--- config.mk ---
export PLATFORM = asap7
export DESIGN_NAME = serial_adder_flat
export DESIGN_NICKNAME = d
export VERILOG_FILES = /design/src/rtl/serial_adder_if.sv /design/src/rtl/serial_adder.sv /design/src/flat_wrapper.sv
export SDC_FILE = /design/constraint.sdc
export NUM_CORES = 1
export LEC_CHECK = 0
export BUFFER_PORTS_ARGS = -buffer_cell BUFx2_ASAP7_75t_R
export CAP_MARGIN = 20
export CORE_MARGIN = 1
export CORE_UTILIZATION = 56
export CORNER = TC
export DETAILED_ROUTE_END_ITERATION = 10
export GPL_ROUTABILITY_DRIVEN = 0
export HOLD_SLACK_MARGIN = 2.0
export PLACE_DENSITY_LB_ADDON = 0.08
export SYNTH_ARGS = -nofsm -noshare
export SYNTH_HDL_FRONTEND = slang
export SYNTH_SLANG_ARGS = --single-unit
export TNS_END_PERCENT = 1
--- constraint.sdc ---
# times in ps, capacitances in fF
create_clock -name clk -period 300 [get_ports clk]
set_input_delay 60 -clock clk [delete_from_list [all_inputs] [get_ports clk]]
set_output_delay 60 -clock clk [all_outputs]
set_load 0.5 [all_outputs]
--- src/rtl/serial_adder_if.sv ---
// rtl/serial_adder_if.sv - request/result bundle between a serial_adder and its client
interface serial_adder_if #(
    parameter int WIDTH = 8
);
    logic             start;
    logic [WIDTH-1:0] A;
    logic [WIDTH-1:0] B;
    logic             Cin;
    logic             busy;
    logic             done;
    logic [WIDTH-1:0] S;
    logic             Cout;

    modport master (
        output start, A, B, Cin,
        input  busy, done, S, Cout
    );

    modport slave (
        input  start, A, B, Cin,
        output busy, done, S, Cout
    );
endinterface

--- src/rtl/serial_adder.sv ---
// rtl/serial_adder.sv - bit-serial adder, one full-adder cell plus carry flop, LSB first
module serial_adder #(
    parameter int WIDTH = 8
) (
    input  logic          clk,
    input  logic          rst_n,
    serial_adder_if.slave bus
);
    localparam int CW = (WIDTH > 1) ? $clog2(WIDTH) : 1;
    localparam logic [CW-1:0] LAST = CW'(WIDTH - 1);

    typedef enum logic [1:0] {
        IDLE  = 2'd0,
        SHIFT = 2'd1,
        DONE  = 2'd2
    } state_t;

    state_t           state;
    logic [WIDTH-1:0] a_sh;
    logic [WIDTH-1:0] b_sh;
    logic             carry;
    logic [CW-1:0]    cnt;
    logic             fa_s;
    logic             fa_c;

    // The single full-adder cell shared by every bit position.
    always_comb begin
        fa_s = a_sh[0] ^ b_sh[0] ^ carry;
        fa_c = (a_sh[0] & b_sh[0]) | (carry & (a_sh[0] ^ b_sh[0]));
    end

    always_ff @(posedge clk or negedge rst_n) begin
        if (!rst_n) begin
            state    <= IDLE;
            a_sh     <= '0;
            b_sh     <= '0;
            carry    <= 1'b0;
            cnt      <= '0;
            bus.S    <= '0;
            bus.Cout <= 1'b0;
            bus.busy <= 1'b0;
            bus.done <= 1'b0;
        end else begin
            case (state)
                IDLE: begin
                    bus.done <= 1'b0;
                    if (bus.start) begin
                        a_sh     <= bus.A;
                        b_sh     <= bus.B;
                        carry    <= bus.Cin;
                        cnt      <= '0;
                        bus.S    <= '0;
                        bus.busy <= 1'b1;
                        state    <= SHIFT;
                    end
                end
                SHIFT: begin
                    // Sum bits enter at the MSB so bit 0 lands at S[0] after WIDTH shifts.
                    bus.S <= {fa_s, bus.S[WIDTH-1:1]};
                    a_sh  <= a_sh >> 1;
                    b_sh  <= b_sh >> 1;
                    carry <= fa_c;
                    cnt   <= cnt + 1'b1;
                    if (cnt == LAST) begin
                        bus.Cout <= fa_c;
                        bus.done <= 1'b1;
                        state    <= DONE;
                    end
                end
                DONE: begin
                    bus.done <= 1'b0;
                    bus.busy <= 1'b0;
                    state    <= IDLE;
                end
                default: begin
                    bus.done <= 1'b0;
                    bus.busy <= 1'b0;
                    state    <= IDLE;
                end
            endcase
        end
    end
endmodule

--- src/flat_wrapper.sv ---
// flat-port wrapper written by rule: the top's interface ports become plain ports
module serial_adder_flat 
#(
    parameter int WIDTH = 8
)
  (clk, rst_n, bus_start, bus_A, bus_B, bus_Cin, bus_busy, bus_done, bus_S, bus_Cout);
  serial_adder_if #(.WIDTH(WIDTH)) bus_i ();
  input  logic clk;
  input  logic rst_n;
  input wire logic [$bits(bus_i.start)-1:0] bus_start;
  input wire logic [$bits(bus_i.A)-1:0] bus_A;
  input wire logic [$bits(bus_i.B)-1:0] bus_B;
  input wire logic [$bits(bus_i.Cin)-1:0] bus_Cin;
  output wire logic [$bits(bus_i.busy)-1:0] bus_busy;
  output wire logic [$bits(bus_i.done)-1:0] bus_done;
  output wire logic [$bits(bus_i.S)-1:0] bus_S;
  output wire logic [$bits(bus_i.Cout)-1:0] bus_Cout;
  assign bus_i.start = bus_start;
  assign bus_i.A = bus_A;
  assign bus_i.B = bus_B;
  assign bus_i.Cin = bus_Cin;
  assign bus_busy = bus_i.busy;
  assign bus_done = bus_i.done;
  assign bus_S = bus_i.S;
  assign bus_Cout = bus_i.Cout;
  serial_adder #(.WIDTH(WIDTH)) u_core (.clk(clk), .rst_n(rst_n), .bus(bus_i));
endmodule
--- asap7_excerpts/config.mk ---
# Some lines of asap7/config.mk
# A value set with ?= is a default, which the design's own settings replace.
export DONT_USE_CELLS          = *x1p*_ASAP7* *xp*_ASAP7*
export DONT_USE_CELLS          += SDF* ICG*
export MIN_ROUTING_LAYER       ?= M2
export MIN_CLK_ROUTING_LAYER   ?= M4
export MAX_ROUTING_LAYER       ?= M7
--- asap7_excerpts/tech.lef ---
# Some lines of asap7/lef/asap7_tech_1x_201209.lef
LAYER M2
  TYPE ROUTING ;
  DIRECTION HORIZONTAL ;
  WIDTH 0.018 ;
  PITCH 0.045 0.036 ;
END M2
LAYER M3
  TYPE ROUTING ;
  DIRECTION VERTICAL ;
  PITCH 0.036 ;
  WIDTH 0.018 ;
END M3
LAYER M4
  TYPE ROUTING ;
  DIRECTION HORIZONTAL ;
  PITCH 0.048 ;
  WIDTH 0.024 ;
END M4
LAYER M5
  TYPE ROUTING ;
  DIRECTION VERTICAL ;
  PITCH 0.048 ;
  WIDTH 0.024 ;
END M5
LAYER M6
  TYPE ROUTING ;
  DIRECTION HORIZONTAL ;
  PITCH 0.064 ;
  WIDTH 0.032 ;
END M6
LAYER M7
  TYPE ROUTING ;
  DIRECTION VERTICAL ;
  PITCH 0.064 ;
  WIDTH 0.032 ;
  TYPE ROUTING ;
  DIRECTION VERTICAL ;
END M7
# Some lines of asap7/lef/asap7sc7p5t_28_R_1x_220121a.lef
SITE asap7sc7p5t
  CLASS CORE ;
  SIZE 0.054 BY 0.270 ;
END asap7sc7p5t
--- asap7_excerpts/setRC.tcl ---
# Some lines of asap7/setRC.tcl
# kohm/um and fF/um, for estimates until the routed wires are extracted.
set_layer_rc -layer M2 -resistance 4.62311E-02 -capacitance 1.84542E-01
set_layer_rc -layer M3 -resistance 3.63251E-02 -capacitance 1.53955E-01
set_layer_rc -layer M4 -resistance 2.03083E-02 -capacitance 1.89434E-01
set_layer_rc -layer M5 -resistance 1.93005E-02 -capacitance 1.71593E-01
set_layer_rc -layer M6 -resistance 1.18619E-02 -capacitance 1.76146E-01
set_layer_rc -layer M7 -resistance 1.25311E-02 -capacitance 1.47030E-01
set_wire_rc -signal -resistance 3.23151E-02 -capacitance 1.73323E-01
set_wire_rc -clock -resistance 5.13971E-02 -capacitance 1.44549E-01
--- asap7_excerpts/cells.lib ---
/* Parts of the Liberty data used for synthesis and timing (excerpt, values as in the source). It
   holds, for a selection of cell families, the type with the most total area after synthesis of run
   1. Some cells of the worst setup path after layout of run 1 are included. Some of that path's
   arcs have their delay table, in full. Where several tables fit an arc's edges, the slowest sets
   its delay; tables that set no delay on this path are left out. All files have the units and
   conditions of the first. Everything else is left out. */
/* asap7/lib/NLDM/asap7sc7p5t_AO_RVT_TT_nldm_211120.lib.gz */
library (asap7sc7p5t_AO_RVT_TT_nldm_211120) {
  delay_model : table_lookup;
  capacitive_load_unit (1,ff);
  leakage_power_unit : "1pW";
  time_unit : "1ps";
  voltage_unit : "1V";
  nom_temperature : 25;
  nom_voltage : 0.7;
  operating_conditions (PVT_0P7V_25C) {
    process : 1;
    temperature : 25;
    voltage : 0.7;
  }
  cell (AOI21x1_ASAP7_75t_R) {
    area : 0.11664;
    leakage_power () {
      value : 126.959;
    }
    pin (Y) {
      direction : output;
      function : "(!A1 * !B) + (!A2 * !B)";
    }
    pin (A1) {
      direction : input;
      capacitance : 1.11252;
    }
    pin (A2) {
      direction : input;
      capacitance : 0.963289;
    }
    pin (B) {
      direction : input;
      capacitance : 1.13437;
    }
  }
}
/* asap7/lib/NLDM/asap7sc7p5t_INVBUF_RVT_TT_nldm_220122.lib.gz */
library (asap7sc7p5t_INVBUF_RVT_TT_nldm_211120) {
  lu_table_template (delay_template_7x7_x1) {
    variable_1 : input_net_transition;
    variable_2 : total_output_net_capacitance;
  }
  cell (BUFx3_ASAP7_75t_R) {
    area : 0.08748;
    pin (Y) {
      direction : output;
      function : "A";
      timing () {
        related_pin : "A";
        timing_sense : positive_unate;
        timing_type : combinational;
        cell_fall (delay_template_7x7_x1) {
          index_1 ("5, 10, 20, 40, 80, 160, 320");
          index_2 ("1.44, 2.88, 5.76, 11.52, 23.04, 46.08, 92.16");
          values ( \
            "16.6395, 18.8667, 22.6254, 29.2754, 41.9648, 67.0208, 116.975", \
            "18.3329, 20.5664, 24.3236, 30.9962, 43.6936, 68.7655, 118.733", \
            "22.0225, 24.2364, 27.9728, 34.4761, 47.1618, 72.2073, 122.171", \
            "28.2286, 30.5576, 34.4179, 41.1153, 53.6814, 78.6843, 128.637", \
            "36.802, 39.3076, 43.3931, 50.3196, 63.009, 88.0221, 137.98", \
            "48.5232, 51.374, 55.7983, 62.9923, 75.8811, 100.929, 150.946", \
            "64.3952, 67.6884, 72.6856, 80.5673, 93.6845, 118.575, 168.232" \
          );
        }
      }
    }
    pin (A) {
      direction : input;
      capacitance : 0.62959;
    }
  }
}
/* asap7/lib/NLDM/asap7sc7p5t_OA_RVT_TT_nldm_211120.lib.gz */
library (asap7sc7p5t_OA_RVT_TT_nldm_211120) {
  lu_table_template (delay_template_7x7_x1) {
    variable_1 : input_net_transition;
    variable_2 : total_output_net_capacitance;
  }
  cell (OA211x2_ASAP7_75t_R) {
    area : 0.11664;
    leakage_power () {
      value : 158.446;
    }
    pin (Y) {
      direction : output;
      function : "(A1 * B * C) + (A2 * B * C)";
      timing () {
        related_pin : "C";
        timing_sense : positive_unate;
        timing_type : combinational;
        when : "(A1 * A2 * B)";
        cell_fall (delay_template_7x7_x1) {
          index_1 ("5, 10, 20, 40, 80, 160, 320");
          index_2 ("1.44, 2.88, 5.76, 11.52, 23.04, 46.08, 92.16");
          values ( \
            "37.0058, 41.0607, 47.5157, 58.1901, 77.7215, 115.512, 190.652", \
            "38.6479, 42.7264, 49.1665, 59.8445, 79.4002, 117.215, 192.336", \
            "42.104, 46.1781, 52.5883, 63.3702, 82.926, 120.724, 195.861", \
            "49.774, 53.8421, 60.2916, 71.0875, 90.6308, 128.458, 203.58", \
            "64.0913, 68.2256, 74.6866, 85.4773, 104.973, 142.811, 217.838", \
            "86.499, 91.0953, 98.195, 109.334, 129.061, 166.855, 241.953", \
            "118.42, 123.889, 131.769, 143.737, 163.894, 201.632, 276.585" \
          );
        }
      }
    }
    pin (A1) {
      direction : input;
      capacitance : 0.488092;
    }
    pin (A2) {
      direction : input;
      capacitance : 0.516908;
    }
    pin (B) {
      direction : input;
      capacitance : 0.393812;
    }
    pin (C) {
      direction : input;
      capacitance : 0.404454;
    }
  }
}
/* asap7/lib/NLDM/asap7sc7p5t_SEQ_RVT_TT_nldm_220123.lib */
library (asap7sc7p5t_SEQ_RVT_TT_nldm_220123) {
  cell (DFFASRHQNx1_ASAP7_75t_R) {
    area : 0.37908;
    leakage_power () {
      value : 288.555;
    }
    pin (QN) {
      direction : output;
      function : "IQN";
    }
    pin (CLK) {
      direction : input;
      capacitance : 0.462899;
    }
    pin (D) {
      direction : input;
      capacitance : 0.561679;
    }
    pin (RESETN) {
      direction : input;
      capacitance : 0.73979;
    }
    pin (SETN) {
      direction : input;
      capacitance : 1.07945;
    }
    ff (IQN,IQNN) {
      clear : "!SETN";
      clocked_on : "CLK";
      next_state : "!D";
      preset : "!RESETN";
    }
  }
}
[Word-level counts from Yosys, hierarchy flattened]
Cells that the tools add are included.
Word-level totals
  register bits after elaboration: 33
  bits in latches: 0
  RAM bits: 0
  bits in read-only memories: 0
  input bits: 20
  output and inout bits: 11
  logic and storage cells: 43
  memories: 0
Cells by class
  add/sub/neg operators: 1
  multipliers: 0
  div/mod/pow operators: 0
  order comparisons: 0
  equality and inequality tests: 4
  shifts and indexed selects: 0
  mux-type cells: 17
  bitwise operators: 6
  reduce and logical (&&, ||, !) cells: 6
Operator list (number)
  one-hot mux 8 bit (2 select lines): 3
  2-to-1 mux 8 bit: 3
  AND reduction 2 bit: 4
  one-hot mux 3 bit (2 select lines): 1
  2-to-1 mux 1 bit: 4
  2-to-1 mux 2 bit: 2
  one-hot mux 1 bit (2 select lines): 2
  one-hot mux 2 bit (2 select lines): 1
  adder 3 x 1 -> 3 bit, second input constant: 1
  == test 3 bit, second input constant: 1
  2-to-1 mux 3 bit: 1
  bitwise AND 1 bit: 2
  == test 2 x 1 -> 1 bit, second input constant: 1
  logical NOT 2 bit: 1
  inequality test 2 x 1 -> 1 bit, second input constant: 1
  inequality test 2 bit, second input constant: 1
  nonzero test 2 bit: 1
  bitwise XOR 1 bit: 2
  inverter 1 bit: 1
  OR 1 bit: 1

[Logic depth before layout (Yosys ltp)]
Gate-level depths: netlist of run 1.
  word-level depth: 4
  depth in mapped cells: 7
  depth with buffers taken out: 5

[Least setup slack after synthesis of run 1]
Ideal clock, no wire load.
  path kind: register to register
  from: register u_core.state[1]
  to: register u_core.a_sh[6]
  setup time: 24.2 ps
  arrival: 206.8 ps
  required time: 275.8 ps
  setup slack: 69.0 ps
  cell stages (with the launch flop): 6
  path buffers: 1
  period minus slack after synthesis: 231.0 ps
  cells stage by stage: DFFASRHQNx1 -> INVx3 -> BUFx3 -> OR3x1 -> OA211x2 -> AOI21x1
On the way
  word-level cells in the longest chain between the ends: 3
  elaborated cells on any way between the ends: 6
  those cells by class: 2 x eq/ne; 1 x mux; 3 x reduce/logical
Ends and longest elaborated chain
  start, declared: line serial_adder.sv:18  | state_t state;
  start signal, assigned: line serial_adder.sv:34  | state <= IDLE;
  start signal, assigned: line serial_adder.sv:54  | state <= SHIFT;
  start signal, assigned: line serial_adder.sv:67  | state <= DONE;
  == test 2 x 1 -> 1 bit / logical NOT 2 bit (equally long branches): line serial_adder.sv:44  | case (state)
  nonzero test 2 bit (no source line) / inequality test 2 bit (equally long branches)
  AND reduction 2 bit (no source line)
  end signal, assigned: line serial_adder.sv:48  | a_sh <= bus.A;
  end signal, assigned: line serial_adder.sv:60  | a_sh <= a_sh >> 1;
  end, declared: line serial_adder.sv:19  | logic [WIDTH-1:0] a_sh;
Several ways; a longest one is shown, not always the timed one.
A chain may end at the register's enable or synchronous reset.

[Final worst setup path of run 1]
  from: register u_core.state[1]
  to: register u_core.b_sh[0]
On the way
  word-level cells in the longest chain between the ends: 3
  elaborated cells on any way between the ends: 6
  those cells by class: 2 x eq/ne; 1 x mux; 3 x reduce/logical
Ends and longest elaborated chain
  == test 2 x 1 -> 1 bit / logical NOT 2 bit (equally long branches): line serial_adder.sv:44
  nonzero test 2 bit (no source line) / inequality test 2 bit (equally long branches)
  AND reduction 2 bit (no source line)
  end signal, assigned: line serial_adder.sv:49  | b_sh <= bus.B;
  end signal, assigned: line serial_adder.sv:61  | b_sh <= b_sh >> 1;
  end, declared: line serial_adder.sv:20  | logic [WIDTH-1:0] b_sh;
Several ways; a longest one is shown, not always the timed one.

[Cells and area after synthesis of run 1, for the excerpt's cell types]
Instances and area
  DFFASRHQNx1: number 33, area 12.510 sq um
  AOI21x1: number 16, area 1.866 sq um
  OA211x2: number 15, area 1.750 sq um
  BUFx3: number 2, area 0.175 sq um
  other types (21): number 88, area 7.465 sq um
  total: number 154, area 23.765 sq um

[Worst setup path after layout of run 1, arc by arc]
Extracted parasitics: loads include the wires, and delays are computed at the effective capacitance, not at the whole load.
Launch
  path kind: register to register
  clock arrival at the launching flip-flop: 50.6 ps
Arc by arc
  DFFASRHQNx1: timing arc CLK -> QN, edges rise -> fall, wire delay to the input 0.0 ps, input slew 29.6 ps, fanout 10, load 8.45 fF, arc delay 98.0 ps
  BUFx3: timing arc A -> Y, edges fall -> fall, wire delay to the input 1.3 ps, input slew 77.5 ps, fanout 6, load 4.42 fF, arc delay 40.8 ps
  OA21x2: timing arc B -> Y, edges fall -> fall, wire delay to the input 0.2 ps, input slew 17.5 ps, fanout 17, load 10.56 fF, arc delay 35.4 ps
  OA211x2: timing arc C -> Y, edges fall -> fall, wire delay to the input 4.2 ps, input slew 47.5 ps, fanout 1, load 1.32 fF, arc delay 52.1 ps
  AOI21x1: timing arc B -> Y, edges fall -> rise, wire delay to the input 0.1 ps, input slew 15.1 ps, fanout 1, load 0.66 fF, arc delay 13.1 ps
At the end point
  arrival: 295.9 ps
  required time: 333.2 ps
  setup slack: 37.3 ps

==> results.yml, run 1 <==
synthesis:
  synth-compound-area-share: 0.258
  synth_flop_cell: "DFFASRHQNx1"
  synthMostInstantiatedCell: "DFFASRHQNx1"
  ys_warn_count: 1
  netlist_area_um2: 23.8
  synth_top_area_share: 0.526
  avgSynthCellArea_um2: 0.154
  synth-xor-area-share: 0
  yosys-top-cells-count: "33 x DFFASRHQNx1, 30 x INVx1, 16 x AOI21x1, 15 x OA211x2, 15 x OR3x1"
  synth-async-reset-ratio: 1.00
  syn_inst: 154
  synth_seq_cells: 33
  synth_comb_area_leader: "compound AO/OA/AOI/OAI gates"
  yosys.area_share.simple: 0.0914
  yosysUniqueCellTypes: 25
  yosys.area.top_type: "DFFASRHQNx1"
  synthAdderAreaFrac: 0.00859
  synth.area.top_cells: "DFFASRHQNx1 53%, AOI21x1 7.9%, OA211x2 7.4%"
  ys_seq_area_frac: 0.526
placed_design:
  postPlaceCellArea_um2: 27.8
  hpwlAfterDp_um: 320
  dpl_worst_slack_ps: 42.7
  portBuffers: 30
  dp.cells: 256
global_routing:
  grt_pass1_wl_um: 725
  grt_pass1_vias: 1622
  grt-ovfl-total: 0
  track_usage: 0.0829
  grt_max_degree: 34
floorplan:
  num_io_pins: 31
  dieWidth_um: 8.51
  coreArea_um2: 40.2
  initial_core_util: 0.591
  dieArea_um2: 72.5
  die_y_um: 8.51
  rows: 23
drt:
  drc: 0
  wirelength_um: 430
  drt_iter0_drc: 29
  first_pass_iters: 4
  vias_per_cell: 6.28
  ant_nets: 0
  wire_per_inst_um: 1.63
  vias: 1658
cts:
  cts_made_buffers: 5
  clk_latency_ps: 51
  clockRootBuffer: "BUFx2"
  cts_tree: "done"
  cts_setup_buffers: 0
  clock_path_buffers: 2
  cts.sink_count: 33
  h-tree-depth: 2
  cts.clk_slew.worst_paths_ps: 30
  hold_buffers: 0
  cts_resized: 0
setup_path:
  critPathArrivalTime_ps: 296
  worstSetupPathType: "reg -> reg"
  start_kind: "flip-flop"
  r2r-start: "u_core.state[1]"
  cp-end-kind: "flip-flop"
  worst_ep_required_time_ps: 333
  path_max_fanout: 17
  critPathLaunch: "u_core.state[1]"
timing:
  timing.final.crit_period_ps: 263
  fmax_mhz: 3810
  min_period_over_period: 0.876
  hold_ws_ps: 27.5
  maxSlewHeadroom: 0.553
  finalClockSkew_ps: 4.74
  setup_violations: 0
  grt_setup_unrepaired: "false"
  fin_ws_ps: 37.3
  worstMarginPinSlew_ps: 143
  slew_violations: 0
  hold_viol_final: 0
  tns_ps: 0
job:
  max_cap_violations: 0
final_layout:
  fin_util: 0.705
  area_growth_pct: 19.5
  nNetsFinal: 238
  final_cells: 264
  layout-drive-gt1-share: 0.335
  design_area_um2: 28.4
  antenna_cells: 0
  fill_cells: 219
power:
  leakage_nw: 16.5
  power.density_nw_per_um2: 23800
  vdd_drop_max_uv: 7430
  p_total_mw: 0.675
hold_path:
  hp-start: "bus_A[7]"
  hp-class: "in -> reg"
run_status:
  status: "completed"
==> registers in the layout (all words and copies together), names as in the netlist <==
| register | flops |
|---|---|
| u_core.cnt | 3 |
| u_core.state | 2 |
| u_core.bus.Cout | 1 |
| u_core.bus.done | 1 |
| u_core.b_sh | 8 |
| u_core.bus.busy | 1 |
| u_core.bus.S | 8 |
| u_core.a_sh | 8 |
| u_core.carry | 1 |
==> report_power, final <==
group	switching, mW	internal [mW]	total, mW
clock	0.0411	0.0267	0.0677
combinational	0.167	0.177	0.344
sequential	0.0485	0.215	0.264
total	0.257	0.419	0.675
==> worst paths after layout <==
path	slack (ps)	to	cells after the start
min in group asynchronous	29	u_core.a_sh[0]	1
worst max register to register	37	u_core.b_sh[0]	4
worst max-delay path	37	u_core.b_sh[0]	4
worst min register to register	56	u_core.b_sh[4]	1
worst min-delay path	28	u_core.a_sh[7]	2
max in group asynchronous	237	u_core.bus.S[2]	1
==> metal layers <==
metal | part of all wire | up-vias | GRT usage | routed length (µm)
M7 | 0 | - | 0 | 0
M2 | 0.34 | 906 | 0.182 | 146
M5 | 0.047 | 0 | 0.0344 | 20
M4 | 0.10 | 23 | 0.0334 | 44
M6 | 0 | 0 | 0 | 0
M3 | 0.51 | 116 | 0.160 | 220
M1 | - | 613 | - | -
==> worst max-delay path, cell delays in order (launching register included) <==
cell	delay [ps]
DFFASRHQNx1	98
BUFx3	41
OA21x2	35
OA211x2	52
AOI21x1	13
==> logic make-up (layout without fill, tap and decap cells) <==
kind of cell | Yosys count | after routing
AOI/OAI and AO/OA | 53 | 53
buffers and inverters | 42 | 74
DFF | 33 | 33
and+or+nand+nor | 24 | 24
adders and majority gates | 1 | 1
other | 1 | 33
==> cell type report <==
type	count	area, µm²	share of cell area
clock buffers	8	0.583	0.0205
inverters	32	1.47	0.0519
multi-input cells	78	8.50	0.299
flip-flops and latches	33	12.5	0.441
well taps	46	1.34	0.0473
tie cells	33	1.44	0.0508
repair buffers	34	2.54	0.0894
==> layout by cell type, fill, tap and decap left out <==
cell type     n
BUFx2        38
DFFASRHQNx1  33
TIEHIx1      33
INVx1        30
AOI21x1      16
OR3x1        15
OA211x2      15
OA21x2        6
AO32x1        5
OAI21x1       4
AO32x2        4
BUFx3         4
NAND2x1       3
AND2x2        2
AO21x1        2
INVx4         1
AND2x4        1
INVx3         1
OR4x1         1
OAI22x1       1
OR2x2         1
NOR2x1        1
FAx1          1
(Power assumes the default switching activity.)
==> run 2: changes to the inputs <==
--- a/config.mk
+++ b/config.mk
@@ -5,12 +5,12 @@
 export SDC_FILE = /design/constraint.sdc
 export NUM_CORES = 1
 export LEC_CHECK = 0
-export BUFFER_PORTS_ARGS = -buffer_cell BUFx2_ASAP7_75t_R
 export CAP_MARGIN = 20
 export CORE_MARGIN = 1
-export CORE_UTILIZATION = 56
+export CORE_UTILIZATION = 62
 export CORNER = TC
 export DETAILED_ROUTE_END_ITERATION = 10
+export DONT_BUFFER_PORTS = 1
 export GPL_ROUTABILITY_DRIVEN = 0
 export HOLD_SLACK_MARGIN = 2.0
 export PLACE_DENSITY_LB_ADDON = 0.08
==> run 2 against run 1 <==
Net effect:
- non-clock buffer count down 29
- via count down 7.7%
- design area down 7.7%
- sequential share of layout area up 3.7 points
- wire length down 7.9%
- first-iteration DRC count up 59%
- total power down 3.9%
==> results.yml, run 2 (synthesis results as in run 1) <==
run_status:
  status: "completed"
global_routing:
  track_usage: 0.0773
  grt_max_degree: 34
  grt_pass1_wl_um: 634
  grt_pass1_vias: 1389
  grt-ovfl-total: 0
hold_path:
  hp-start: "bus_B[7]"
  hold_end: "u_core.b_sh[7]"
  hp-class: "in -> reg"
  whs_path_depth: 1
floorplan:
  rows: 22
  num_io_pins: 31
  coreArea_um2: 36.6
  dieWidth_um: 8.19
  dieArea_um2: 67.1
  die_y_um: 8.19
  initial_core_util: 0.650
setup_path:
  worst_ep_required_time_ps: 332
  critical_path.cell_chain: "BUFx3, NAND2x1, OA211x2, AOI21x1"
  cp-end-kind: "flip-flop"
  critPathArrivalTime_ps: 269
  r2r_end: "u_core.a_sh[5]"
  worstSetupPathType: "reg -> reg"
  crit_path_max_incr_delay_ps: 87
  r2r_setup_slack_ps: 63
  start_kind: "flip-flop"
  reg2regPathDepth: 4
  path_max_fanout: 11
  r2r-start: "u_core.state[1]"
  slowest_stage: "DFFASRHQNx1"
timing:
  grt_setup_unrepaired: "false"
  maxSlewHeadroom: 0.577
  min_period_over_period: 0.790
  finalClockSkew_ps: 5.13
  timing.final.crit_period_ps: 237
  tns_ps: 0
  fmax_mhz: 4220
  setup_violations: 0
  worstMarginPinSlew_ps: 135
  slew_violations: 0
  fin_ws_ps: 62.9
  hold_viol_final: 0
cts:
  h-tree-depth: 2
  clock_path_buffers: 2
  clk_latency_ps: 51
  cts.clk_slew.worst_paths_ps: 29
  cts_made_buffers: 5
  cts_resized: 0
  clockRootBuffer: "BUFx2"
  cts_tree: "done"
  cts.sink_count: 33
final_layout:
  nNetsFinal: 209
  largestRegisters: "u_core.a_sh x8, u_core.b_sh x8, u_core.bus.S x8"
  antenna_cells: 0
  seqCellArea_um2: 12.5
  area_growth_pct: 10.3
  layout-drive-gt1-share: 0.233
  design_area_um2: 26.2
  mostFrequentLayoutCells: "33 x DFFASRHQNx1, 33 x TIEHIx1, 30 x INVx1"
  fill_cells: 190
  multi_input_comb_area_um2: 8.50
placed_design:
  portBuffers: 0
  hpwlAfterDp_um: 288
  dpl_worst_slack_ps: 65.4
  postPlaceCellArea_um2: 25.6
drt:
  drt_iter0_drc: 46
  first_pass_iters: 2
  wire_per_inst_um: 1.70
  ant_nets: 0
  vias: 1530
  wirelength_um: 396
  drc: 0
  vias_per_cell: 6.57
power:
  leakage_nw: 14.3
  power.density_nw_per_um2: 24800
  vdd_drop_max_uv: 6630
job:
  max_cap_violations: 0
==> run 2: changes by cell type in the layout (fill, tap and decap cells not counted) <==
cell	before	now
BUFx2	38	9
==> run 2: what timing repair did <==
action | 4_1_cts | 5_1_grt
endpoints found under the hold margin | 33 | 0
setup buffers | 0 | 0
hold buffers | 1 | 0
==> run 2: where the power goes <==
group          internal [mW]  switching [mW]
combinational          0.160           0.160
sequential             0.215          0.0473
clock                 0.0266          0.0403
total                  0.402           0.248
==> run 2: worst max-delay path by stage <==
| stage | from | endpoint | slack (ps) | depth (start not counted) |
|---|---|---|---|---|
| after detailed placement | u_core.state[1] | u_core.a_sh[5] | 65 | 4 |
| after global routing | u_core.state[1] | u_core.a_sh[5] | 56 | 4 |
| after global placement | u_core.state[1] | u_core.a_sh[5] | 68 | 4 |
| after CTS | u_core.state[1] | u_core.a_sh[5] | 64 | 4 |
| final | u_core.state[1] | u_core.a_sh[5] | 63 | 4 |
| after floorplan | u_core.state[1] | u_core.a_sh[6] | 69 | 5 |
==> run 2: area by class of cell <==
cell class / count / share of cell area
multi-input cells: 78 / 0.324
tie cells: 33 / 0.0551
inverters: 32 / 0.0562
clock buffers: 8 / 0.0222
well taps: 44 / 0.0489
repair buffers: 5 / 0.0161
flip-flops and latches: 33 / 0.477
==> run 2: critical path: cells and delay by family (launching register included) <==
family	cells	cell delay, ps
simple gates	1	31
buf+inv	1	40
flops	1	87
compound gates	2	58
==> run 2: metal layers <==
layer	vias up	GRT usage	routed length (µm)	part of all wire
M5	0	0.0393	20	0.051
M7	-	0	0	0
M6	0	0	0	0
M1	555	-	-	-
M2	818	0.157	129	0.33
M4	29	0.0338	46	0.12
M3	128	0.153	200	0.51
==> run 2: per-stage QoR <==
| step | power (mW) | utilization | std cells | hold WS [ps] |
|---|---|---|---|---|
| final | 0.649 | 0.717 | 233 | 13.3 |
| after global routing | 0.674 | 0.717 | 233 | 7.23 |
| after detailed placement | 0.584 | 0.699 | 224 | 39.4 |
| after floorplan | 0.579 | - | 186 | 38.8 |
| after global placement | 0.578 | 0.699 | 224 | 39.4 |
| after CTS | 0.651 | 0.717 | 233 | 11.8 |
==> run 3: changes to the inputs <==
--- a/config.mk
+++ b/config.mk
@@ -5,6 +5,7 @@
 export SDC_FILE = /design/constraint.sdc
 export NUM_CORES = 1
 export LEC_CHECK = 0
+export ABC_AREA = 1
 export CAP_MARGIN = 20
 export CORE_MARGIN = 1
 export CORE_UTILIZATION = 62
==> constraint.sdc (replaced) <==
# times in ps, capacitances in fF
create_clock -name clk -period 220 [get_ports clk]
set_input_delay 44 -clock clk [delete_from_list [all_inputs] [get_ports clk]]
set_output_delay 44 -clock clk [all_outputs]
set_load 0.5 [all_outputs]
==> run 3 against run 2 <==
Net effect:
- sequential cell count stayed put
- global-route usage hardly changed
- clock skew is 0.16 ps higher
- sequential power is 37% higher
- critical path depth is 1 higher
- wire length is 11% higher
- via count is 14% higher
- critical endpoint is now u_core.a_sh[2]
- largest cell class unchanged
- highest routed layer unchanged
==> results.yml, run 3 <==
final_layout:
  nNetsFinal: 271
  design_area_um2: 32.8
  mostFrequentLayoutCells: "33 x INVx1, 33 x DFFASRHQNx1, 33 x TIEHIx1"
  layout-drive-gt1-share: 0.191
  largestRegisters: "u_core.a_sh x8, u_core.b_sh x8, u_core.bus.S x8"
  area_growth_pct: 18.3
  antenna_cells: 0
synthesis:
  yosysUniqueCellTypes: 22
  synth_top_area_share: 0.451
  ys_seq_area_frac: 0.451
  yosys-top-cells-count: "33 x DFFASRHQNx1, 33 x INVx1, 31 x NOR2x1, 23 x NAND2x1"
  avgSynthCellArea_um2: 0.147
  syn_inst: 189
  synth-async-reset-ratio: 1.00
  yosys.area.top_type: "DFFASRHQNx1"
  synth.area.top_cells: "DFFASRHQNx1 45%, NOR2x1 9.8%, NOR3x1 9.3%"
  netlist_area_um2: 27.7
  synth_flop_cell: "DFFASRHQNx1"
  synth_seq_cells: 33
  ys_warn_count: 1
drt:
  ant_nets: 0
  drc: 0
  wl_m3_um: 232
  route.m4.wl_um: 37
  first_pass_iters: 2
  vias_per_cell: 5.81
  drt_iter0_drc: 15
  wirelength_um: 438
  drt-m2-wl_um: 149
  vias: 1738
  wire_per_inst_um: 1.46
placed_design:
  dpl_worst_slack_ps: -5.31
  portBuffers: 0
  hpwlAfterDp_um: 312
  postPlaceCellArea_um2: 30.4
cts:
  cts_tree: "done"
  clk_latency_ps: 52
  clockRootBuffer: "BUFx2"
  cts.clk_slew.worst_paths_ps: 32
  cts.sink_count: 33
  clock_path_buffers: 2
  cts_made_buffers: 5
  h-tree-depth: 2
global_routing:
  track_usage: 0.0769
  grt-ovfl-total: 0
  grt_pass1_wl_um: 740
  grt_pass1_vias: 1667
  grt_max_degree: 34
floorplan:
  die_y_um: 8.69
  rows: 24
  num_io_pins: 31
  initial_core_util: 0.644
  dieArea_um2: 75.4
  dieWidth_um: 8.69
  coreArea_um2: 43.0
setup_path:
  critPathArrivalTime_ps: 242
  cp-end-kind: "flip-flop"
  path_max_fanout: 27
  worst_ep_required_time_ps: 253
  start_kind: "flip-flop"
  worstSetupPathType: "reg -> reg"
timing:
  worstMarginPinSlew_ps: 143
  slew_violations: 0
  min_period_over_period: 0.953
  hold_viol_final: 0
  maxSlewHeadroom: 0.554
  timing.final.crit_period_ps: 210
  fmax_mhz: 4770
  finalClockSkew_ps: 5.28
  setup_violations: 0
  fin_ws_ps: 10.4
  grt_setup_unrepaired: "false"
power:
  leakage_nw: 19.2
  power.density_nw_per_um2: 30300
  vdd_drop_max_uv: 7610
  p_total_mw: 0.992
run_status:
  status: "completed"
hold_path:
  hp-class: "in -> reg"
job:
  max_cap_violations: 0
[run 3: cell type report]
cell class | count | area (µm²)
Sequential cell | 33 | 12.5
Multi-Input combinational cell | 110 | 12.4
Fill cell | 217 | 10.3
Timing Repair Buffer | 31 | 2.55
Inverter | 36 | 1.76
Tie cell | 33 | 1.44
Tap cell | 48 | 1.40
Clock buffer | 7 | 0.612
Clock inverter | 1 | 0.0729
[run 3: kinds of logic after synthesis]
family	after synthesis	synth area share
DFF	33	0.451
other	1	0.00158
and+or+nand+nor	75	0.288
adders and majority gates	1	0.00736
AOI/OAI and AO/OA	33	0.147
buffers and inverters	45	0.0989
xor gates and xnor gates	1	0.00579
[run 3: per-stage QoR]
stage,hold WS [ps],util,setup TNS (ps),std cells
after floorplan,22.8,-,0,221
after global placement,23.4,0.707,0,270
after detailed placement,23.4,0.707,-57.8,270
after CTS,3.84,0.756,0,297
after global routing,1.53,0.762,0,299
final,4.89,0.762,0,299
[run 3: worst paths after layout]
check | startpoint | to | slack, ps | cells past startpoint
worst max-delay path | u_core.state[1] | u_core.a_sh[2] | 10 | 5
worst min-delay path | bus_B[7] | u_core.b_sh[7] | 5 | 3
worst max register to register | u_core.state[1] | u_core.a_sh[2] | 10 | 5
worst min register to register | u_core.bus.S[0] | u_core.bus.S[0] | 54 | 1
max in group asynchronous | rst_n | u_core.b_sh[6] | 174 | 1
min in group asynchronous | rst_n | u_core.a_sh[0] | 14 | 1
[run 3: timing repair]
item / in CTS / in global routing
endpoints found under the hold margin: 50 / 1
resized for setup: 2 / 1
hold buffers: 18 / 1
endpoints found under the setup margin: 17 / 17
setup buffers: 1 / 1
[run 3: power by group]
group | total, mW | internal, mW | switching [mW] | leakage [nW]
registers | 0.359 | 0.292 | 0.0669 | 5.57
clock network | 0.104 | 0.0445 | 0.0595 | 0.725
logic | 0.529 | 0.203 | 0.326 | 12.9
total | 0.992 | 0.539 | 0.452 | 19.2
[run 3: critical path: stages, from the launching register on]
cell and delay, ps:
DFFASRHQNx1 79, INVx5 22, NOR2x2 25, INVx8 28, NAND2x1 17, AOI21x1 13
[run 3: routing by layer]
layer / part of all wire / vias to the layer above / track usage
M5: 0.043 / 0 / 0.0322
M2: 0.34 / 958 / 0.156
M4: 0.084 / 23 / 0.0351
M7: 0 / - / 0
M6: 0 / 0 / 0
M1: - / 667 / -
M3: 0.53 / 90 / 0.155
